## config.mk

```make
export PLATFORM = asap7
export DESIGN_NAME = toggle_gen_bank
export DESIGN_NICKNAME = d
export VERILOG_FILES = /design/src/rtl/toggle_gen_bank.sv
export SDC_FILE = /design/constraint.sdc
export NUM_CORES = 1
export LEC_CHECK = 0
export ABC_AREA = 1
export ABC_CLOCK_PERIOD_IN_PS = 180
export BUFFER_PORTS_ARGS = -buffer_cell BUFx2_ASAP7_75t_R
export CAP_MARGIN = 20
export CORE_ASPECT_RATIO = 2
export CORE_UTILIZATION = 56
export CORNER = BC
export DETAILED_ROUTE_END_ITERATION = 6
export GPL_TIMING_DRIVEN = 0
export HOLD_SLACK_MARGIN = 15.0
export PLACE_DENSITY = 0.85
export SYNTH_ARGS = -nofsm -noshare
export SYNTH_HDL_FRONTEND = slang
export SYNTH_SLANG_ARGS = --single-unit
```

## constraint.sdc

```tcl
# times in ps, capacitances in fF
create_clock -name clk -period 180 [get_ports clk]
set_clock_uncertainty 5 [all_clocks]
set_input_delay 36 -clock clk [delete_from_list [all_inputs] [get_ports clk]]
set_output_delay 36 -clock clk [all_outputs]
set_load 2 [all_outputs]
```

## src/rtl/toggle_gen_bank.sv

```systemverilog
// Bank of CH independent programmable toggle generators. Each channel divides
// the clock by its divide register and toggles its output on every expiry.
module toggle_gen_bank #(
  parameter int CH    = 4,
  parameter int CNT_W = 16,
  parameter int CH_W  = 2
) (
  input  logic             clk,
  input  logic             reset,
  input  logic             cfg_we,
  input  logic [CH_W-1:0]  cfg_ch,
  input  logic [CNT_W-1:0] cfg_div,
  input  logic             cfg_oneshot,
  input  logic [CH-1:0]    start,
  input  logic [CH-1:0]    stop,
  input  logic [CH-1:0]    toggle_in,
  output logic [CH-1:0]    out,
  output logic [CH-1:0]    tick,
  output logic [CH-1:0]    busy
);

  for (genvar g = 0; g < CH; g++) begin : g_chan
    logic [CNT_W-1:0] r_div;
    logic [CNT_W-1:0] r_cnt;
    logic             r_oneshot;
    logic             r_run;
    logic             r_out;
    logic             r_tick;
    logic             w_cfgHit;
    logic             w_expire;

    // Addresses >= CH never match any generated channel, so they are ignored.
    assign w_cfgHit = cfg_we && (cfg_ch == CH_W'(g));
    assign w_expire = r_run && (r_cnt == '0) && !start[g] && !stop[g];

    // A direct toggle and an expiry each invert out, so XOR makes a
    // coincident pair cancel while tick and reload still happen.
    always_ff @(posedge clk) begin
      if (reset) begin
        r_div     <= '0;
        r_cnt     <= '0;
        r_oneshot <= 1'b0;
        r_run     <= 1'b0;
        r_out     <= 1'b0;
        r_tick    <= 1'b0;
      end else begin
        if (w_cfgHit) begin
          r_div     <= cfg_div;
          r_oneshot <= cfg_oneshot;
        end
        r_tick <= w_expire;
        r_out  <= r_out ^ toggle_in[g] ^ w_expire;
        if (stop[g]) begin
          r_run <= 1'b0;
        end else if (start[g]) begin
          r_run <= 1'b1;
          r_cnt <= r_div;
        end else if (w_expire) begin
          r_cnt <= r_div;
          if (r_oneshot) begin
            r_run <= 1'b0;
          end
        end else if (r_run) begin
          r_cnt <= r_cnt - CNT_W'(1);
        end
      end
    end

    assign out[g]  = r_out;
    assign tick[g] = r_tick;
    assign busy[g] = r_run;
  end

endmodule

```

## asap7_excerpts/config.mk

```make
# Excerpt of asap7/config.mk
# The design's config.mk overrides what is set with ?=.
export DONT_USE_CELLS          = *x1p*_ASAP7* *xp*_ASAP7*
export DONT_USE_CELLS          += SDF* ICG*
export MIN_ROUTING_LAYER       ?= M2
export MIN_CLK_ROUTING_LAYER   ?= M4
export MAX_ROUTING_LAYER       ?= M7
```

## asap7_excerpts/tech.lef

```lef
# Excerpt of asap7/lef/asap7_tech_1x_201209.lef
LAYER M1
  TYPE ROUTING ;
  DIRECTION VERTICAL ;
  PITCH 0.036 ;
  WIDTH 0.018 ;
END M1
LAYER M2
  TYPE ROUTING ;
  DIRECTION HORIZONTAL ;
  WIDTH 0.018 ;
  PITCH 0.045 0.036 ;
END M2
LAYER M3
  TYPE ROUTING ;
  DIRECTION VERTICAL ;
  PITCH 0.036 ;
  WIDTH 0.018 ;
END M3
LAYER M4
  TYPE ROUTING ;
  DIRECTION HORIZONTAL ;
  PITCH 0.048 ;
  WIDTH 0.024 ;
END M4
LAYER M5
  TYPE ROUTING ;
  DIRECTION VERTICAL ;
  PITCH 0.048 ;
  WIDTH 0.024 ;
END M5
LAYER M6
  TYPE ROUTING ;
  DIRECTION HORIZONTAL ;
  PITCH 0.064 ;
  WIDTH 0.032 ;
END M6
LAYER M7
  TYPE ROUTING ;
  DIRECTION VERTICAL ;
  PITCH 0.064 ;
  WIDTH 0.032 ;
  TYPE ROUTING ;
  DIRECTION VERTICAL ;
END M7
# Excerpt of asap7/lef/asap7sc7p5t_28_R_1x_220121a.lef
SITE asap7sc7p5t
  CLASS CORE ;
  SIZE 0.054 BY 0.270 ;
END asap7sc7p5t
```

## asap7_excerpts/setRC.tcl

```tcl
# Excerpt of asap7/setRC.tcl
# kohm/um and fF/um, for estimates until the routed wires are extracted.
set_layer_rc -layer M2 -resistance 4.62311E-02 -capacitance 1.84542E-01
set_layer_rc -layer M3 -resistance 3.63251E-02 -capacitance 1.53955E-01
set_layer_rc -layer M4 -resistance 2.03083E-02 -capacitance 1.89434E-01
set_layer_rc -layer M5 -resistance 1.93005E-02 -capacitance 1.71593E-01
set_layer_rc -layer M6 -resistance 1.18619E-02 -capacitance 1.76146E-01
set_layer_rc -layer M7 -resistance 1.25311E-02 -capacitance 1.47030E-01
set_wire_rc -signal -resistance 3.23151E-02 -capacitance 1.73323E-01
set_wire_rc -clock -resistance 5.13971E-02 -capacitance 1.44549E-01
```

## asap7_excerpts/cells.lib

```liberty
/* An excerpt, not the whole library; the values are those that the flow read. It holds, for a
   selection of cell families, the type with the most total area after synthesis of the first run.
   Some cells of the worst setup path after layout of the first run are included. Some of that
   path's arcs have their delay table, with only the index points near the path's slews and loads.
   Where several tables fit an arc's edges, the slowest sets its delay; tables that set no delay on
   this path are left out. All files have the units and conditions of the first. Other cells,
   attributes and tables are omitted. */
/* asap7/lib/NLDM/asap7sc7p5t_AO_RVT_FF_nldm_211120.lib.gz */
library (asap7sc7p5t_AO_RVT_FF_nldm_211120) {
  delay_model : table_lookup;
  capacitive_load_unit (1,ff);
  leakage_power_unit : "1pW";
  time_unit : "1ps";
  voltage_unit : "1V";
  input_threshold_pct_fall : 50;
  input_threshold_pct_rise : 50;
  nom_temperature : 0;
  nom_voltage : 0.77;
  output_threshold_pct_fall : 50;
  output_threshold_pct_rise : 50;
  slew_lower_threshold_pct_fall : 10;
  slew_lower_threshold_pct_rise : 10;
  slew_upper_threshold_pct_fall : 90;
  slew_upper_threshold_pct_rise : 90;
  operating_conditions (PVT_0P77V_0C) {
    process : 1;
    temperature : 0;
    voltage : 0.77;
  }
  lu_table_template (delay_template_7x7_x1) {
    variable_1 : input_net_transition;
    variable_2 : total_output_net_capacitance;
  }
  cell (AOI21x1_ASAP7_75t_R) {
    area : 0.11664;
    leakage_power () {
      value : 80.7926;
    }
    pin (Y) {
      direction : output;
      function : "(!A1 * !B) + (!A2 * !B)";
      timing () {
        related_pin : "A2";
        timing_sense : negative_unate;
        timing_type : combinational;
        cell_rise (delay_template_7x7_x1) {
          index_1 ("10, 20");
          index_2 ("1.44, 2.88");
          values ( \
            "10.6628, 14.3608", \
            "12.7651, 16.7629" \
          );
        }
      }
    }
    pin (A1) {
      direction : input;
      capacitance : 1.23979;
      rise_capacitance : 1.22328;
      fall_capacitance : 1.23979;
    }
    pin (A2) {
      direction : input;
      capacitance : 1.08977;
      rise_capacitance : 1.08884;
      fall_capacitance : 1.08977;
    }
    pin (B) {
      direction : input;
      capacitance : 1.24162;
      rise_capacitance : 1.24162;
      fall_capacitance : 1.23913;
    }
  }
}
/* asap7/lib/NLDM/asap7sc7p5t_INVBUF_RVT_FF_nldm_220122.lib.gz */
library (asap7sc7p5t_INVBUF_RVT_FF_nldm_211120) {
  lu_table_template (delay_template_7x7_x1) {
    variable_1 : input_net_transition;
    variable_2 : total_output_net_capacitance;
  }
  cell (BUFx3_ASAP7_75t_R) {
    area : 0.08748;
    pin (Y) {
      direction : output;
      function : "A";
      timing () {
        related_pin : "A";
        timing_sense : positive_unate;
        timing_type : combinational;
        cell_fall (delay_template_7x7_x1) {
          index_1 ("40, 80");
          index_2 ("5.76, 11.52");
          values ( \
            "26.0286, 30.9357", \
            "32.795, 37.8172" \
          );
        }
      }
    }
    pin (A) {
      direction : input;
      capacitance : 0.693513;
      rise_capacitance : 0.693366;
      fall_capacitance : 0.693513;
    }
  }
}
/* asap7/lib/NLDM/asap7sc7p5t_OA_RVT_FF_nldm_211120.lib.gz */
library (asap7sc7p5t_OA_RVT_FF_nldm_211120) {
  lu_table_template (delay_template_7x7_x1) {
    variable_1 : input_net_transition;
    variable_2 : total_output_net_capacitance;
  }
  cell (OAI21x1_ASAP7_75t_R) {
    area : 0.11664;
    pin (Y) {
      direction : output;
      function : "(!A1 * !A2) + (!B)";
      timing () {
        related_pin : "B";
        timing_sense : negative_unate;
        timing_type : combinational;
        when : "(!A1 * A2)";
        cell_fall (delay_template_7x7_x1) {
          index_1 ("20, 40, 80");
          index_2 ("0.72, 1.44, 2.88");
          values ( \
            "9.66994, 11.7389, 15.2334", \
            "12.1052, 14.8063, 19.3571", \
            "15.1958, 18.5703, 24.6103" \
          );
        }
      }
    }
    pin (A1) {
      direction : input;
      capacitance : 1.23921;
      rise_capacitance : 1.23921;
      fall_capacitance : 1.22492;
    }
    pin (A2) {
      direction : input;
      capacitance : 1.07892;
      rise_capacitance : 1.07761;
      fall_capacitance : 1.07892;
    }
    pin (B) {
      direction : input;
      capacitance : 1.37889;
      rise_capacitance : 1.37827;
      fall_capacitance : 1.37889;
    }
  }
}
/* asap7/lib/NLDM/asap7sc7p5t_SIMPLE_RVT_FF_nldm_211120.lib.gz */
library (asap7sc7p5t_SIMPLE_RVT_FF_nldm_250407) {
  lu_table_template (delay_template_7x7) {
    variable_1 : input_net_transition;
    variable_2 : total_output_net_capacitance;
  }
  cell (NAND2x1_ASAP7_75t_R) {
    area : 0.08748;
    cell_leakage_power : 73.0228;
    leakage_power () {
      value : 73.0228;
    }
    pin (Y) {
      direction : output;
      function : "(!A) + (!B)";
    }
    pin (A) {
      direction : input;
      capacitance : 1.07898;
      rise_capacitance : 1.07898;
      fall_capacitance : 1.04531;
    }
    pin (B) {
      direction : input;
      capacitance : 1.08055;
      rise_capacitance : 1.07894;
      fall_capacitance : 1.08055;
    }
  }
  cell (NAND3x1_ASAP7_75t_R) {
    area : 0.16038;
    pin (Y) {
      direction : output;
      function : "(!A) + (!B) + (!C)";
      timing () {
        related_pin : "A";
        timing_sense : negative_unate;
        timing_type : combinational;
        cell_rise (delay_template_7x7) {
          index_1 ("10, 20");
          index_2 ("1.44, 2.88, 5.76");
          values ( \
            "10.8343, 14.9172, 22.7867", \
            "13.8669, 18.2093, 26.0992" \
          );
        }
      }
    }
    pin (A) {
      direction : input;
      capacitance : 1.42068;
      rise_capacitance : 1.41627;
      fall_capacitance : 1.42068;
    }
    pin (B) {
      direction : input;
      capacitance : 1.38196;
      rise_capacitance : 1.38196;
      fall_capacitance : 1.33708;
    }
    pin (C) {
      direction : input;
      capacitance : 1.33341;
      rise_capacitance : 1.33341;
      fall_capacitance : 1.28371;
    }
  }
  cell (NOR2x2_ASAP7_75t_R) {
    area : 0.1458;
    pin (Y) {
      direction : output;
      function : "(!A * !B)";
      timing () {
        related_pin : "A";
        timing_sense : negative_unate;
        timing_type : combinational;
        cell_fall (delay_template_7x7) {
          index_1 ("10, 20, 40");
          index_2 ("2.88, 5.76");
          values ( \
            "10.2645, 13.7471", \
            "13.02, 16.8879", \
            "16.8085, 21.8272" \
          );
        }
      }
    }
    pin (A) {
      direction : input;
      capacitance : 2.10831;
      rise_capacitance : 2.03878;
      fall_capacitance : 2.10831;
    }
    pin (B) {
      direction : input;
      capacitance : 2.22658;
      rise_capacitance : 2.22658;
      fall_capacitance : 2.22236;
    }
  }
}
/* asap7/lib/NLDM/asap7sc7p5t_SEQ_RVT_FF_nldm_220123.lib */
library (asap7sc7p5t_SEQ_RVT_FF_nldm_220123) {
  lu_table_template (delay_template_7x7) {
    variable_1 : input_net_transition;
    variable_2 : total_output_net_capacitance;
  }
  cell (DFFHQNx1_ASAP7_75t_R) {
    area : 0.2916;
    leakage_power () {
      value : 150.698;
    }
    pin (QN) {
      direction : output;
      function : "IQN";
      timing () {
        related_pin : "CLK";
        timing_sense : non_unate;
        timing_type : rising_edge;
        cell_fall (delay_template_7x7) {
          index_1 ("5, 10, 20, 40");
          index_2 ("2.88, 5.76");
          values ( \
            "41.5655, 50.4255", \
            "43.095, 51.954", \
            "45.8049, 54.6668", \
            "49.7248, 58.5865" \
          );
        }
      }
    }
    pin (CLK) {
      direction : input;
      capacitance : 0.52201;
      rise_capacitance : 0.517449;
      fall_capacitance : 0.52201;
    }
    pin (D) {
      direction : input;
      capacitance : 0.62135;
      rise_capacitance : 0.62135;
      fall_capacitance : 0.619256;
    }
    ff (IQN,IQNN) {
      clocked_on : "CLK";
      next_state : "!D";
    }
  }
}
```

# ---- Cells and area after synthesis of the first run, for the excerpt's cell types
# lib_cell count total_area_um2
set synth_cell_usage {}
lappend synth_cell_usage {DFFHQNx1 144 41.990}
lappend synth_cell_usage {NAND2x1 183 16.009}
lappend synth_cell_usage {AOI21x1 125 14.580}
lappend synth_cell_usage {OAI21x1 65 7.582}
lappend synth_cell_usage {NAND3x1 12 1.925}
lappend synth_cell_usage {NOR2x2 7 1.021}
lappend synth_cell_usage {BUFx3 11 0.962}
lappend synth_cell_usage {{other types (19)} 464 40.664}
lappend synth_cell_usage {total 1011 124.732}

# ---- Worst setup path after layout of the first run, arc by arc
# With extracted wires. A load is pins plus wire; the timer also models wire resistance, so a delay can differ from the table's value at that load.
dict set report layout_launch {
  kind {register to register}
  launch_clock_arrival_ps 64.3
}
# lib_cell arc edges input_wire_delay_ps input_transition_ps fanout load_cap_fF arc_delay_ps t_out_ps
set layout_path_arcs {}
lappend layout_path_arcs {DFFHQNx1 {CLK to QN} {rise to fall} 0.0 12.5 3 2.92 43.8 108.1}
lappend layout_path_arcs {NAND2x1 {B to Y} {fall to rise} 0.2 25.3 1 2.38 16.9 125.3}
lappend layout_path_arcs {NOR2x2 {A to Y} {rise to fall} 0.3 21.6 3 4.61 15.4 141.0}
lappend layout_path_arcs {NAND3x1 {A to Y} {fall to rise} 1.0 19.3 2 2.19 15.8 157.8}
lappend layout_path_arcs {OAI21x1 {A1 to Y} {rise to fall} 0.2 23.4 6 7.46 22.5 180.5}
lappend layout_path_arcs {BUFx3 {A to Y} {fall to fall} 1.1 43.1 5 6.36 26.7 208.3}
lappend layout_path_arcs {AOI21x1 {A2 to Y} {fall to rise} 0.6 15.6 1 1.53 12.0 221.0}
lappend layout_path_arcs {OAI21x1 {B to Y} {rise to fall} 0.1 20.5 1 1.30 11.4 232.5}
lappend layout_path_arcs {AOI21x1 {A1 to Y} {fall to rise} 0.1 13.4 1 1.04 9.5 242.1}
dict set report layout_path_end {
  arrival_ps 242.2
  t_required_ps 225.5
  setup_slack_ps -16.6
}

==> impl_results.md, run 1 <==
- Post-layout util: 72.2%
- Max Clock Freq: 5090 MHz
- Worst Setup Path Type: reg -> reg
- Sink Count: 144
- P per Cell Area: 25800 nW/µm²
- CTS tree: done
- Final setup violation count: 64
- Sequential Power Share: 33.9%
- Tmin final: 197 ps
- Worst-path maximum fanout: 6
- Sequential-to-total area share from yosys stat: 33.7%
- Max Cap Violations: 0
- Arrival @ worst endpoint: 242 ps
- Synth top area share: 33.7%
- Row count: 77
- Power Total: 4.05 mW
- First-pass GRT wire length: 4510 µm
- Initial Utilization: 57.3%
- Clock-pin slew on the worst setup and hold paths: 15 ps
- Startpoint class of the critical path: flop
- Syn_area_per_cell: 0.123 µm²
- DR WL M3: 1870 µm
- Pleak: 105 nW
- CTS buffer count: 17
- Nets@finish: 1282
- WL/cell: 2.14 µm
- Layout area overhead: 26.0%
- Worst slew margin: 78.9%
- Yosys cell types: 26
- Syn Inst Count: 1011
- Die H: 23.1 µm
- Post-Syn Area: 125 µm²
- Slowest-stage cell, CP: DFFHQNx1
- Final WL: 3030 µm
- Ant diodes: 0
- Synth warn: 1
- Setup_tns: -654 ps
- Filler cells: 980
- M4 WL: 171 µm
- Final Cycle Share: 109%
- Hold Path Origin: cfg_div[13]
- Sw power: 1.25 mW
- Hold Path Cell Cnt: 4
- Detail Placement HPWL: 2010 µm
- Max-slew violations: 0
- Worst hold path type: in -> reg
- Outcome: finished with violations
- Setup slack after layout: -16.6 ps
- Drt drc: 0
- RSZ-0062 raised after global routing: yes
- Gr ovfl total: 0
- Crit. End Element: flop
- Clk pwr share: 36.4%
- Count of state elements after synthesis: 144
- Vias in the first global route: 9108
- Clock root buffer: BUFx4
- Combinational power share: 29.7%
- H-tree depth: 4
- DP Worst Slack: -30.6 ps
- Violated checks: setup timing
- RR Startpoint: g_chan[3].r_cnt[2]
- DRT antenna net count: 0
- Number of port buffers: 44
- Drt first pass iters: 3
- Required @ worst endpoint: 226 ps
- Final hold viol count: 0
- Max incr delay on CP: 44 ps
- Worst Max-Slew Pin Slew: 67.5 ps
- Die area: 290 µm²
- Sequence of cells on the critical path: NAND2x1, NOR2x2, NAND3x1, OAI21x1, BUFx3, AOI21x1, OAI21x1, AOI21x1
- Skew-Pair Late Insertion Delay: 65 ps
- Max clock buf depth: 2
- Share of layout cells above drive strength 1: 42.1%
- Flop-to-flop setup slack: -17 ps
- Routed length on M2: 855 µm
- Worst Hold Path EP: g_chan[2].r_div[13]
- R2r endpoint: g_chan[3].r_cnt[4]
- Vias per cell: 6.68
- Syn nets: 1045
- R2R depth: 8
- Area leader, netlist: DFFHQNx1
- Area contributors post-synth: DFFHQNx1 (34%), NAND2x1 (13%), AOI21x1 (12%)
- Reg area: 42.2 µm²
- Die W: 12.6 µm
- VDD IR max: 12100 µV
- Final estimated routing congestion in global placement: 0.570
- Drt initial violations: 149
- Pint: 2.80 mW
- Core ar.: 218 µm²
- Ports: 46
- Switch share: 30.9%
- Footprint of the multi-input gates: 73.3 µm²
- Vias: 9452
- GRT Overall Usage: 12.3%
- Largest net degree at the start of global routing: 17
==> synth_stat cells <==
master	count
AOI211x1	2
AND2x2	7
OA211x2	68
AND3x1	14
BUFx6f	3
OA21x2	16
NOR3x1	9
XNOR2x2	5
OR4x1	3
BUFx3	11
DFFHQNx1	144
OR3x1	2
NAND2x1	183
AND4x1	2
AO21x1	22
NOR2x1	57
NAND2x2	3
OR2x2	21
INVx1	134
AOI21x1	125
OAI21x1	65
BUFx2	55
NOR2x2	7
BUFx4f	2
NAND3x1	12
XOR2x2	39
==> kinds of logic after synthesis <==
family                    count (synthesis)  share of synthesized area [%]
and+or+nand+nor                         320                           24.2
AOI/OAI and AO/OA                       298                           27.3
buffers and inverters                   205                           9.22
DFF                                     144                           33.7
xor gates and xnor gates                 44                           5.66
==> sequential cells by signal, indices dropped and copies added (netlist names) <==
name              flops
g_chan.r_cnt         64
g_chan.r_div         64
g_chan.r_oneshot      4
g_chan.r_out          4
g_chan.r_run          4
g_chan.r_tick         4
==> metrics by stage <==
step / cell area, µm² / instances / hold slack [ps]
finish: 157 / 1415 / 14.7
CTS: 153 / 1372 / 15.1
floorplan: 126 / 1011 / 39.9
global placement: 133 / 1209 / 41.2
global route: 157 / 1415 / 14.7
detailed placement: 133 / 1209 / 41.7
==> power groups by stage <==
stage	combinational, mW	sequential, mW	clock [mW]
after floorplan	0.829	1.41	0
after global placement	0.924	1.42	0
after detailed placement	0.932	1.42	0
after CTS	1.11	1.37	1.47
after global routing	1.24	1.38	1.51
final	1.20	1.37	1.47
==> worst max-delay path: cells and delay by family, from the launching register on <==
kind	cells	cell delay (ps)
buf+inv	1	27
simple gates	3	48
flops	1	44
compound gates	4	55
==> placed cells by master (no fill, tap or decap), types with 7 or more instances in the layout <==
master,n
DFFHQNx1,132
BUFx10,16
AND3x1,12
NOR2x2,13
DFFHQNx2,12
NOR3x1,9
NAND2x2,24
AND2x2,7
BUFx3,130
NAND3x1,10
BUFx6f,19
OR2x2,21
NAND2x1,162
XOR2x2,39
BUFx2,138
OA211x2,68
OAI21x1,65
AO21x1,22
AOI21x1,125
NOR2x1,51
OA21x2,16
INVx1,133
==> worst max path at each step <==
stage	to	start
finish	g_chan[3].r_cnt[4]	g_chan[3].r_cnt[2]
global route	g_chan[3].r_cnt[5]	g_chan[3].r_cnt[2]
CTS	g_chan[3].r_cnt[10]	g_chan[3].r_cnt[0]
detailed placement	g_chan[3].r_cnt[14]	g_chan[3].r_cnt[6]
global placement	g_chan[3].r_cnt[14]	g_chan[3].r_cnt[6]
floorplan	g_chan[1].r_cnt[14]	g_chan[1].r_cnt[0]
==> routing by layer <==
metal	vias up	track usage, %	part of all wire (%)
M7	-	0.253	0.20
M6	2	0	0
M5	2	3.67	4.2
M4	80	2.17	5.6
M3	480	32.0	62
M2	5161	20.0	28
M1	3727	-	-
==> repair_timing <==
item	CTS	global route
hold endpoints to repair	93	12
setup buffers	79	39
hold buffers	48	7
gates cloned	7	1
pin swaps	48	38
gates resized for setup	42	19
endpoints found under the setup margin	74	76
==> cell type report <==
class	count	share of cell area, %
Multi-Input combinational cell	662	46.6
Sequential cell	144	26.8
Timing Repair Buffer	224	12.0
Inverter	134	3.74
Buffer	65	3.60
Clock buffer	23	3.48
Tap cell	154	2.86
Clock inverter	9	0.844
Note: power is estimated with default switching activity, not from simulation.
==> inputs of run 2 (changes only) <==
--- a/config.mk
+++ b/config.mk
@@ -15,7 +15,7 @@
 export DETAILED_ROUTE_END_ITERATION = 6
 export GPL_TIMING_DRIVEN = 0
 export HOLD_SLACK_MARGIN = 15.0
-export PLACE_DENSITY = 0.85
+export PLACE_DENSITY = 0.89
 export SYNTH_ARGS = -nofsm -noshare
 export SYNTH_HDL_FRONTEND = slang
 export SYNTH_SLANG_ARGS = --single-unit
==> impl_results.md, run 2 (synthesized netlist as in run 1, its figures left out) <==
- Max-slew violations: 0
- Max Cap Violations: 0
- Most common cell after layout, fill and taps aside: NAND2x1
- DRT antenna net count: 0
- Max incr delay on CP: 49 ps
- RR Startpoint: g_chan[2].r_cnt[11]
- R2r endpoint: g_chan[2].r_cnt[6]
- Slowest-stage cell, CP: DFFHQNx2
- Initial Utilization: 57.3%
- Detail Placement HPWL: 2020 µm
- GRT Overall Usage: 12.7%
- R2R depth: 8
- Setup_tns: -669 ps
- Max clock buf depth: 2
- Sink Count: 144
- DP Worst Slack: -32.0 ps
- Drt initial violations: 123
- Drt drc: 0
- Setup slack after layout: -18.9 ps
- Worst path bufs/invs: 1
- GR Util M2: 20.1%
- Most frequent cells in the layout: NAND2x1 (164), BUFx2 (148), INVx1 (133), DFFHQNx1 (133), AOI21x1 (125)
- Cell count along the critical path: 8
- Sequence of cells on the critical path: NAND2x1, NOR2x1, NAND3x1, OAI21x1, BUFx6f, AOI21x1, OAI21x1, AOI21x1
- Clock root buffer: BUFx4
- Number of port buffers: 44
- Nets@finish: 1285
- Clock-pin slew on the worst setup and hold paths: 13 ps
- Critical path startpoint: g_chan[2].r_cnt[11]
- Required @ worst endpoint: 226 ps
- Filler cells: 904
- Worst hold path type: in -> reg
- WL/cell: 2.20 µm
- Worst Max-Slew Pin Slew: 68.5 ps
- Family with the most delay on the worst path: compound AO/OA/AOI/OAI gates
- Hold Path Cell Cnt: 5
- Die area: 290 µm²
- H-tree depth: 4
- Arrival @ worst endpoint: 245 ps
- Largest net degree at the start of global routing: 17
- Outcome: finished with violations
- CTS buffer count: 17
- Pleak: 105 nW
- Largest regs: g_chan.r_cnt: 64 flops, g_chan.r_div: 64 flops
- Die H: 23.1 µm
- Final WL: 3120 µm
- Worst-path maximum fanout: 5
- Ports: 46
- Grt peak-use layer: M3
- VDD IR max: 16700 µV
- Drt first pass iters: 4
- First-pass GRT wire length: 4660 µm
- Final estimated routing congestion in global placement: 0.564
- Violated checks: setup timing
- Worst slew margin: 78.6%
- Tmin final: 199 ps
- Row count: 77
- Startpoint class of the critical path: flop
- CTS tree: done
- RSZ-0062 raised after global routing: yes
- Layout area overhead: 26.3%
- Share of layout cells above drive strength 1: 42.2%
- Flop-to-flop setup slack: -19 ps
- M4 Track Usage GR: 2.09%
- Worst Setup Path Type: reg -> reg
- Max Clock Freq: 5030 MHz
- Final hold viol count: 0
- Vias: 9574
- Gr ovfl total: 0
- P per Cell Area: 26100 nW/µm²
- Vias per cell: 6.75
- Final Cycle Share: 110%
- Core ar.: 218 µm²
- Die W: 12.6 µm
- Vias in the first global route: 9425
- GRT M3 Usage: 33.1%
- Final setup violation count: 64
- Ant diodes: 0
- Skew-Pair Late Insertion Delay: 64 ps
- Setup crit end: g_chan[2].r_cnt[6]
- Crit. End Element: flop
## run 2: cell types whose count changed in the layout (fill, tap and decap cells not counted), moves of 3 or more
| cell | before | now |
|---|---|---|
| BUFx2 | 138 | 148 |
| BUFx3 | 130 | 124 |
| BUFx6f | 19 | 16 |
| INVx6 | 2 | 5 |
## run 2: where the power goes
| part | switching (mW) | internal (mW) | total, mW |
|---|---|---|---|
| Clock | 0.574 | 0.956 | 1.53 |
| Sequential | 0.0627 | 1.31 | 1.37 |
| Combinational | 0.631 | 0.575 | 1.21 |
## run 2: metal layers
metal	vias up	wire length, µm
M7	-	0
M6	0	0
M5	0	161
M4	113	195
M3	552	1900
M2	5178	861
M1	3731	-
## run 2: per-stage QoR
step	utilization, %	hold slack, ps	cell area (µm²)	std cells	power, mW
global route	72.3	15.1	158	1418	4.17
global placement	61.2	41.2	133	1209	2.34
detailed placement	61.2	42.7	133	1209	2.35
CTS	71.1	15.0	155	1393	4.04
floorplan	-	39.9	126	1011	2.24
finish	72.3	15.9	158	1418	4.11
## run 2: worst min-delay path by stage
stage	endpoint	slack [ps]	from
3_5_place_dp	g_chan[1].r_cnt[0]	43	g_chan[1].r_div[0]
3_3_place_gp	g_chan[1].r_cnt[0]	41	g_chan[1].r_div[0]
6_report	g_chan[0].r_out	16	toggle_in[0]
5_1_grt	g_chan[2].r_div[13]	15	cfg_div[13]
2_1_floorplan	g_chan[0].r_run	40	start[0]
4_1_cts	g_chan[0].r_out	15	toggle_in[0]
## run 2: timing repair
item	in CTS	in global routing
pin swaps	47	38
setup buffers	84	29
resized for setup	49	16
endpoints found under the hold margin	96	5
hold buffers	64	4
gates cloned	7	1
setup endpoints to repair	74	76
## run 2: worst min-delay path, stage by stage
cell	delay [ps]
BUFx2	10
BUFx2	12
XOR2x2	17
AOI21x1	5
OA21x2	16
## run 2: area by class of cell
| cell class | count | area, µm² | share of cell area (%) |
|---|---|---|---|
| flip-flops and latches | 144 | 42.2 | 26.8 |
| clock buffers | 24 | 5.79 | 3.67 |
| inverters | 134 | 5.88 | 3.73 |
| plain buffers | 62 | 5.45 | 3.46 |
| repair buffers | 230 | 19.3 | 12.2 |
| well taps | 154 | 4.49 | 2.85 |
| clock inverters | 8 | 1.05 | 0.666 |
| multi-input cells | 662 | 73.4 | 46.6 |
==> inputs of run 3 (changes only) <==
--- a/config.mk
+++ b/config.mk
@@ -5,7 +5,6 @@
 export SDC_FILE = /design/constraint.sdc
 export NUM_CORES = 1
 export LEC_CHECK = 0
-export ABC_AREA = 1
 export ABC_CLOCK_PERIOD_IN_PS = 180
 export BUFFER_PORTS_ARGS = -buffer_cell BUFx2_ASAP7_75t_R
 export CAP_MARGIN = 20
@@ -16,6 +15,7 @@
 export GPL_TIMING_DRIVEN = 0
 export HOLD_SLACK_MARGIN = 15.0
 export PLACE_DENSITY = 0.89
+export RECOVER_POWER = 50
 export SYNTH_ARGS = -nofsm -noshare
 export SYNTH_HDL_FRONTEND = slang
 export SYNTH_SLANG_ARGS = --single-unit
==> impl_results.md, run 3 <==
- Count of state elements after synthesis: 144
- Final WL: 3450 µm
- Layout area overhead: 27.2%
- Die area: 278 µm²
- CTS tree: done
- Clk pwr share: 35.1%
- Top_reg_cell synth: DFFHQNx1
- Vias: 10600
- Gr ovfl total: 0
- Max Clock Freq: 4710 MHz
- Number of port buffers: 44
- Syn_area_per_cell: 0.126 µm²
- Syn Inst Count: 947
- Max Cap Violations: 0
- P per Cell Area: 26900 nW/µm²
- Pleak: 104 nW
- Final std cells w/o fill: 1331
- Most frequent cells in the layout: BUFx2 (142), DFFHQNx1 (124), BUFx3 (110), NAND2x1 (100), INVx1 (86)
- Outcome: finished with violations
- RSZ-0062 raised after global routing: yes
- Final setup violation count: 69
- Drt drc: 0
- Sw power: 1.19 mW
- Sequential Power Share: 34.5%
- Drt initial violations: 272
- Area leader, netlist: DFFHQNx1
- Worst Max-Slew Pin Slew: 55.0 ps
- Required @ worst endpoint: 231 ps
- Syn nets: 981
- Row count: 76
- Footprint of the multi-input gates: 69.0 µm²
- Reg area: 42.3 µm²
- Largest regs: g_chan.r_cnt: 64 flops, g_chan.r_div: 64 flops
- Detail Placement HPWL: 2000 µm
- Top post-synthesis cells by count: DFFHQNx1 (144), NAND2x1 (103), INVx1 (90)
- Switch share: 29.3%
- Synth warn: 1
- Max incr delay on CP: 44 ps
- Sequential-to-total area share from yosys stat: 35.3%
- Startpoint class of the critical path: flop
- Skew-Pair Late Insertion Delay: 64 ps
- Die H: 22.6 µm
- Ports: 46
- Pint: 2.88 mW
- Synth top area share: 35.3%
- WL/cell: 2.60 µm
- Worst-path maximum fanout: 10
- Cells after DPL: 1143
- DRT antenna net count: 0
- Die W: 12.3 µm
- Ant diodes: 0
- Most common cell after layout, fill and taps aside: BUFx2
- Filler cells: 788
- Post-Syn Area: 119 µm²
- Worst hold path type: in -> reg
- Tmin final: 212 ps
- CTS buffer count: 17
- Vias per cell: 7.95
- Slowest-stage cell, CP: DFFHQNx1
- Family with the most delay on the worst path: simple AND/OR/NAND/NOR gates
- Drt first pass iters: 4
- Clock root buffer: BUFx4
- Core ar.: 211 µm²
- Final estimated routing congestion in global placement: 0.573
- Nets@finish: 1200
- Sequence of cells on the critical path: AND5x2, BUFx6f, AND4x2, AND3x1, AND4x1, OA31x2
- Area contributors post-synth: DFFHQNx1 (35%), OA211x2 (7.7%), NAND2x1 (7.6%)
- Sink Count: 144
- GRT Overall Usage: 14.4%
- Yosys cell types: 36
- Worst Setup Path Type: reg -> reg
- Vias in the first global route: 9709
- Combinational power share: 30.3%
- Violated checks: setup timing
- Largest net degree at the start of global routing: 17
- Worst slew margin: 82.8%
- Count leader, synth: DFFHQNx1
- Clock-pin slew on the worst setup and hold paths: 13 ps
- Setup slack after layout: -32.3 ps
- Max-slew violations: 0
- H-tree depth: 4
- VDD IR max: 15300 µV
- First-pass GRT wire length: 5030 µm
- Post-synth ARST share: 0%
- Crit. End Element: flop
- Initial Utilization: 56.5%
- Arrival @ worst endpoint: 263 ps
- Max clock buf depth: 2
- Final Cycle Share: 118%
- Power Total: 4.07 mW
- Final hold viol count: 0
- Share of layout cells above drive strength 1: 46.7%
- Worst path bufs/invs: 1
==> run 3: power groups by stage <==
stage	Clock, mW	Sequential, mW	Combinational [mW]
2_1_floorplan	0	1.44	0.819
3_3_place_gp	0	1.45	0.921
3_5_place_dp	0	1.45	0.933
4_1_cts	1.42	1.41	1.16
5_1_grt	1.45	1.41	1.26
6_report	1.43	1.41	1.24
==> run 3: kinds of logic (layout without fill, tap and decap cells) <==
group	count (synthesis)	after routing	share of synthesized area, %
AND/OR/NAND/NOR	374	374	29.7
AO/OA/AOI/OAI	237	237	24.3
buffers and inverters	180	412	9.10
flip-flops	144	144	35.3
XOR/XNOR	12	12	1.62
==> run 3: worst paths after layout <==
check	start	end	slack, ps	depth (start not counted)
setup / recovery	g_chan[1].r_cnt[3]	g_chan[1].r_cnt[14]	-32	6
hold / removal	cfg_div[5]	g_chan[1].r_div[5]	17	4
setup reg to reg	g_chan[1].r_cnt[3]	g_chan[1].r_cnt[14]	-32	6
hold reg to reg	g_chan[2].r_div[4]	g_chan[2].r_cnt[4]	42	2
==> run 3: repair_timing <==
action,in CTS,in global routing
setup endpoints to repair,74,76
gates cloned,5,0
setup buffers,93,19
hold buffers,43,3
pin swaps,64,33
resized for setup,76,8
endpoints found under the hold margin,77,3
==> run 3: per-stage QoR <==
| stage | setup WS [ps] | hold slack, ps | utilization (%) | cell area, µm² | setup TNS (ps) |
|---|---|---|---|---|---|
| after detailed placement | -46.7 | 38.4 | 61.3 | 129 | -1729 |
| after CTS | -28.0 | 15.2 | 71.1 | 150 | -668 |
| after global placement | -44.2 | 38.5 | 61.3 | 129 | -1563 |
| after global routing | -32.8 | 15.4 | 71.9 | 151 | -1071 |
| final | -32.3 | 16.7 | 71.9 | 151 | -944 |
| after floorplan | -31.3 | 36.4 | - | 121 | -628 |
==> run 3: final cells by class <==
type                       count  share of cell area [%]
timing repair buffer         206                    12.0
sequential                   144                    27.9
tap                          152                    2.93
multi-input combinational    623                    45.6
inverter                      90                    2.64
buffer                        84                    4.87
clock buffer                  25                    3.65
clock inverter                 7                   0.424
==> run 3: per-layer routing <==
layer  vias up  GRT usage, %  wire length [µm]
M2        5591          28.8               968
M4         131          2.93               428
M6           0             0                 0
M7           -             0                 0
M1        3844             -                 -
M5           0          4.32               145
M3        1011          32.9              1910
==> run 3: tightest hold or removal path, cell delays in order <==
cell     delay, ps
BUFx2           10
BUFx2           12
BUFx2           16
OA211x2         23
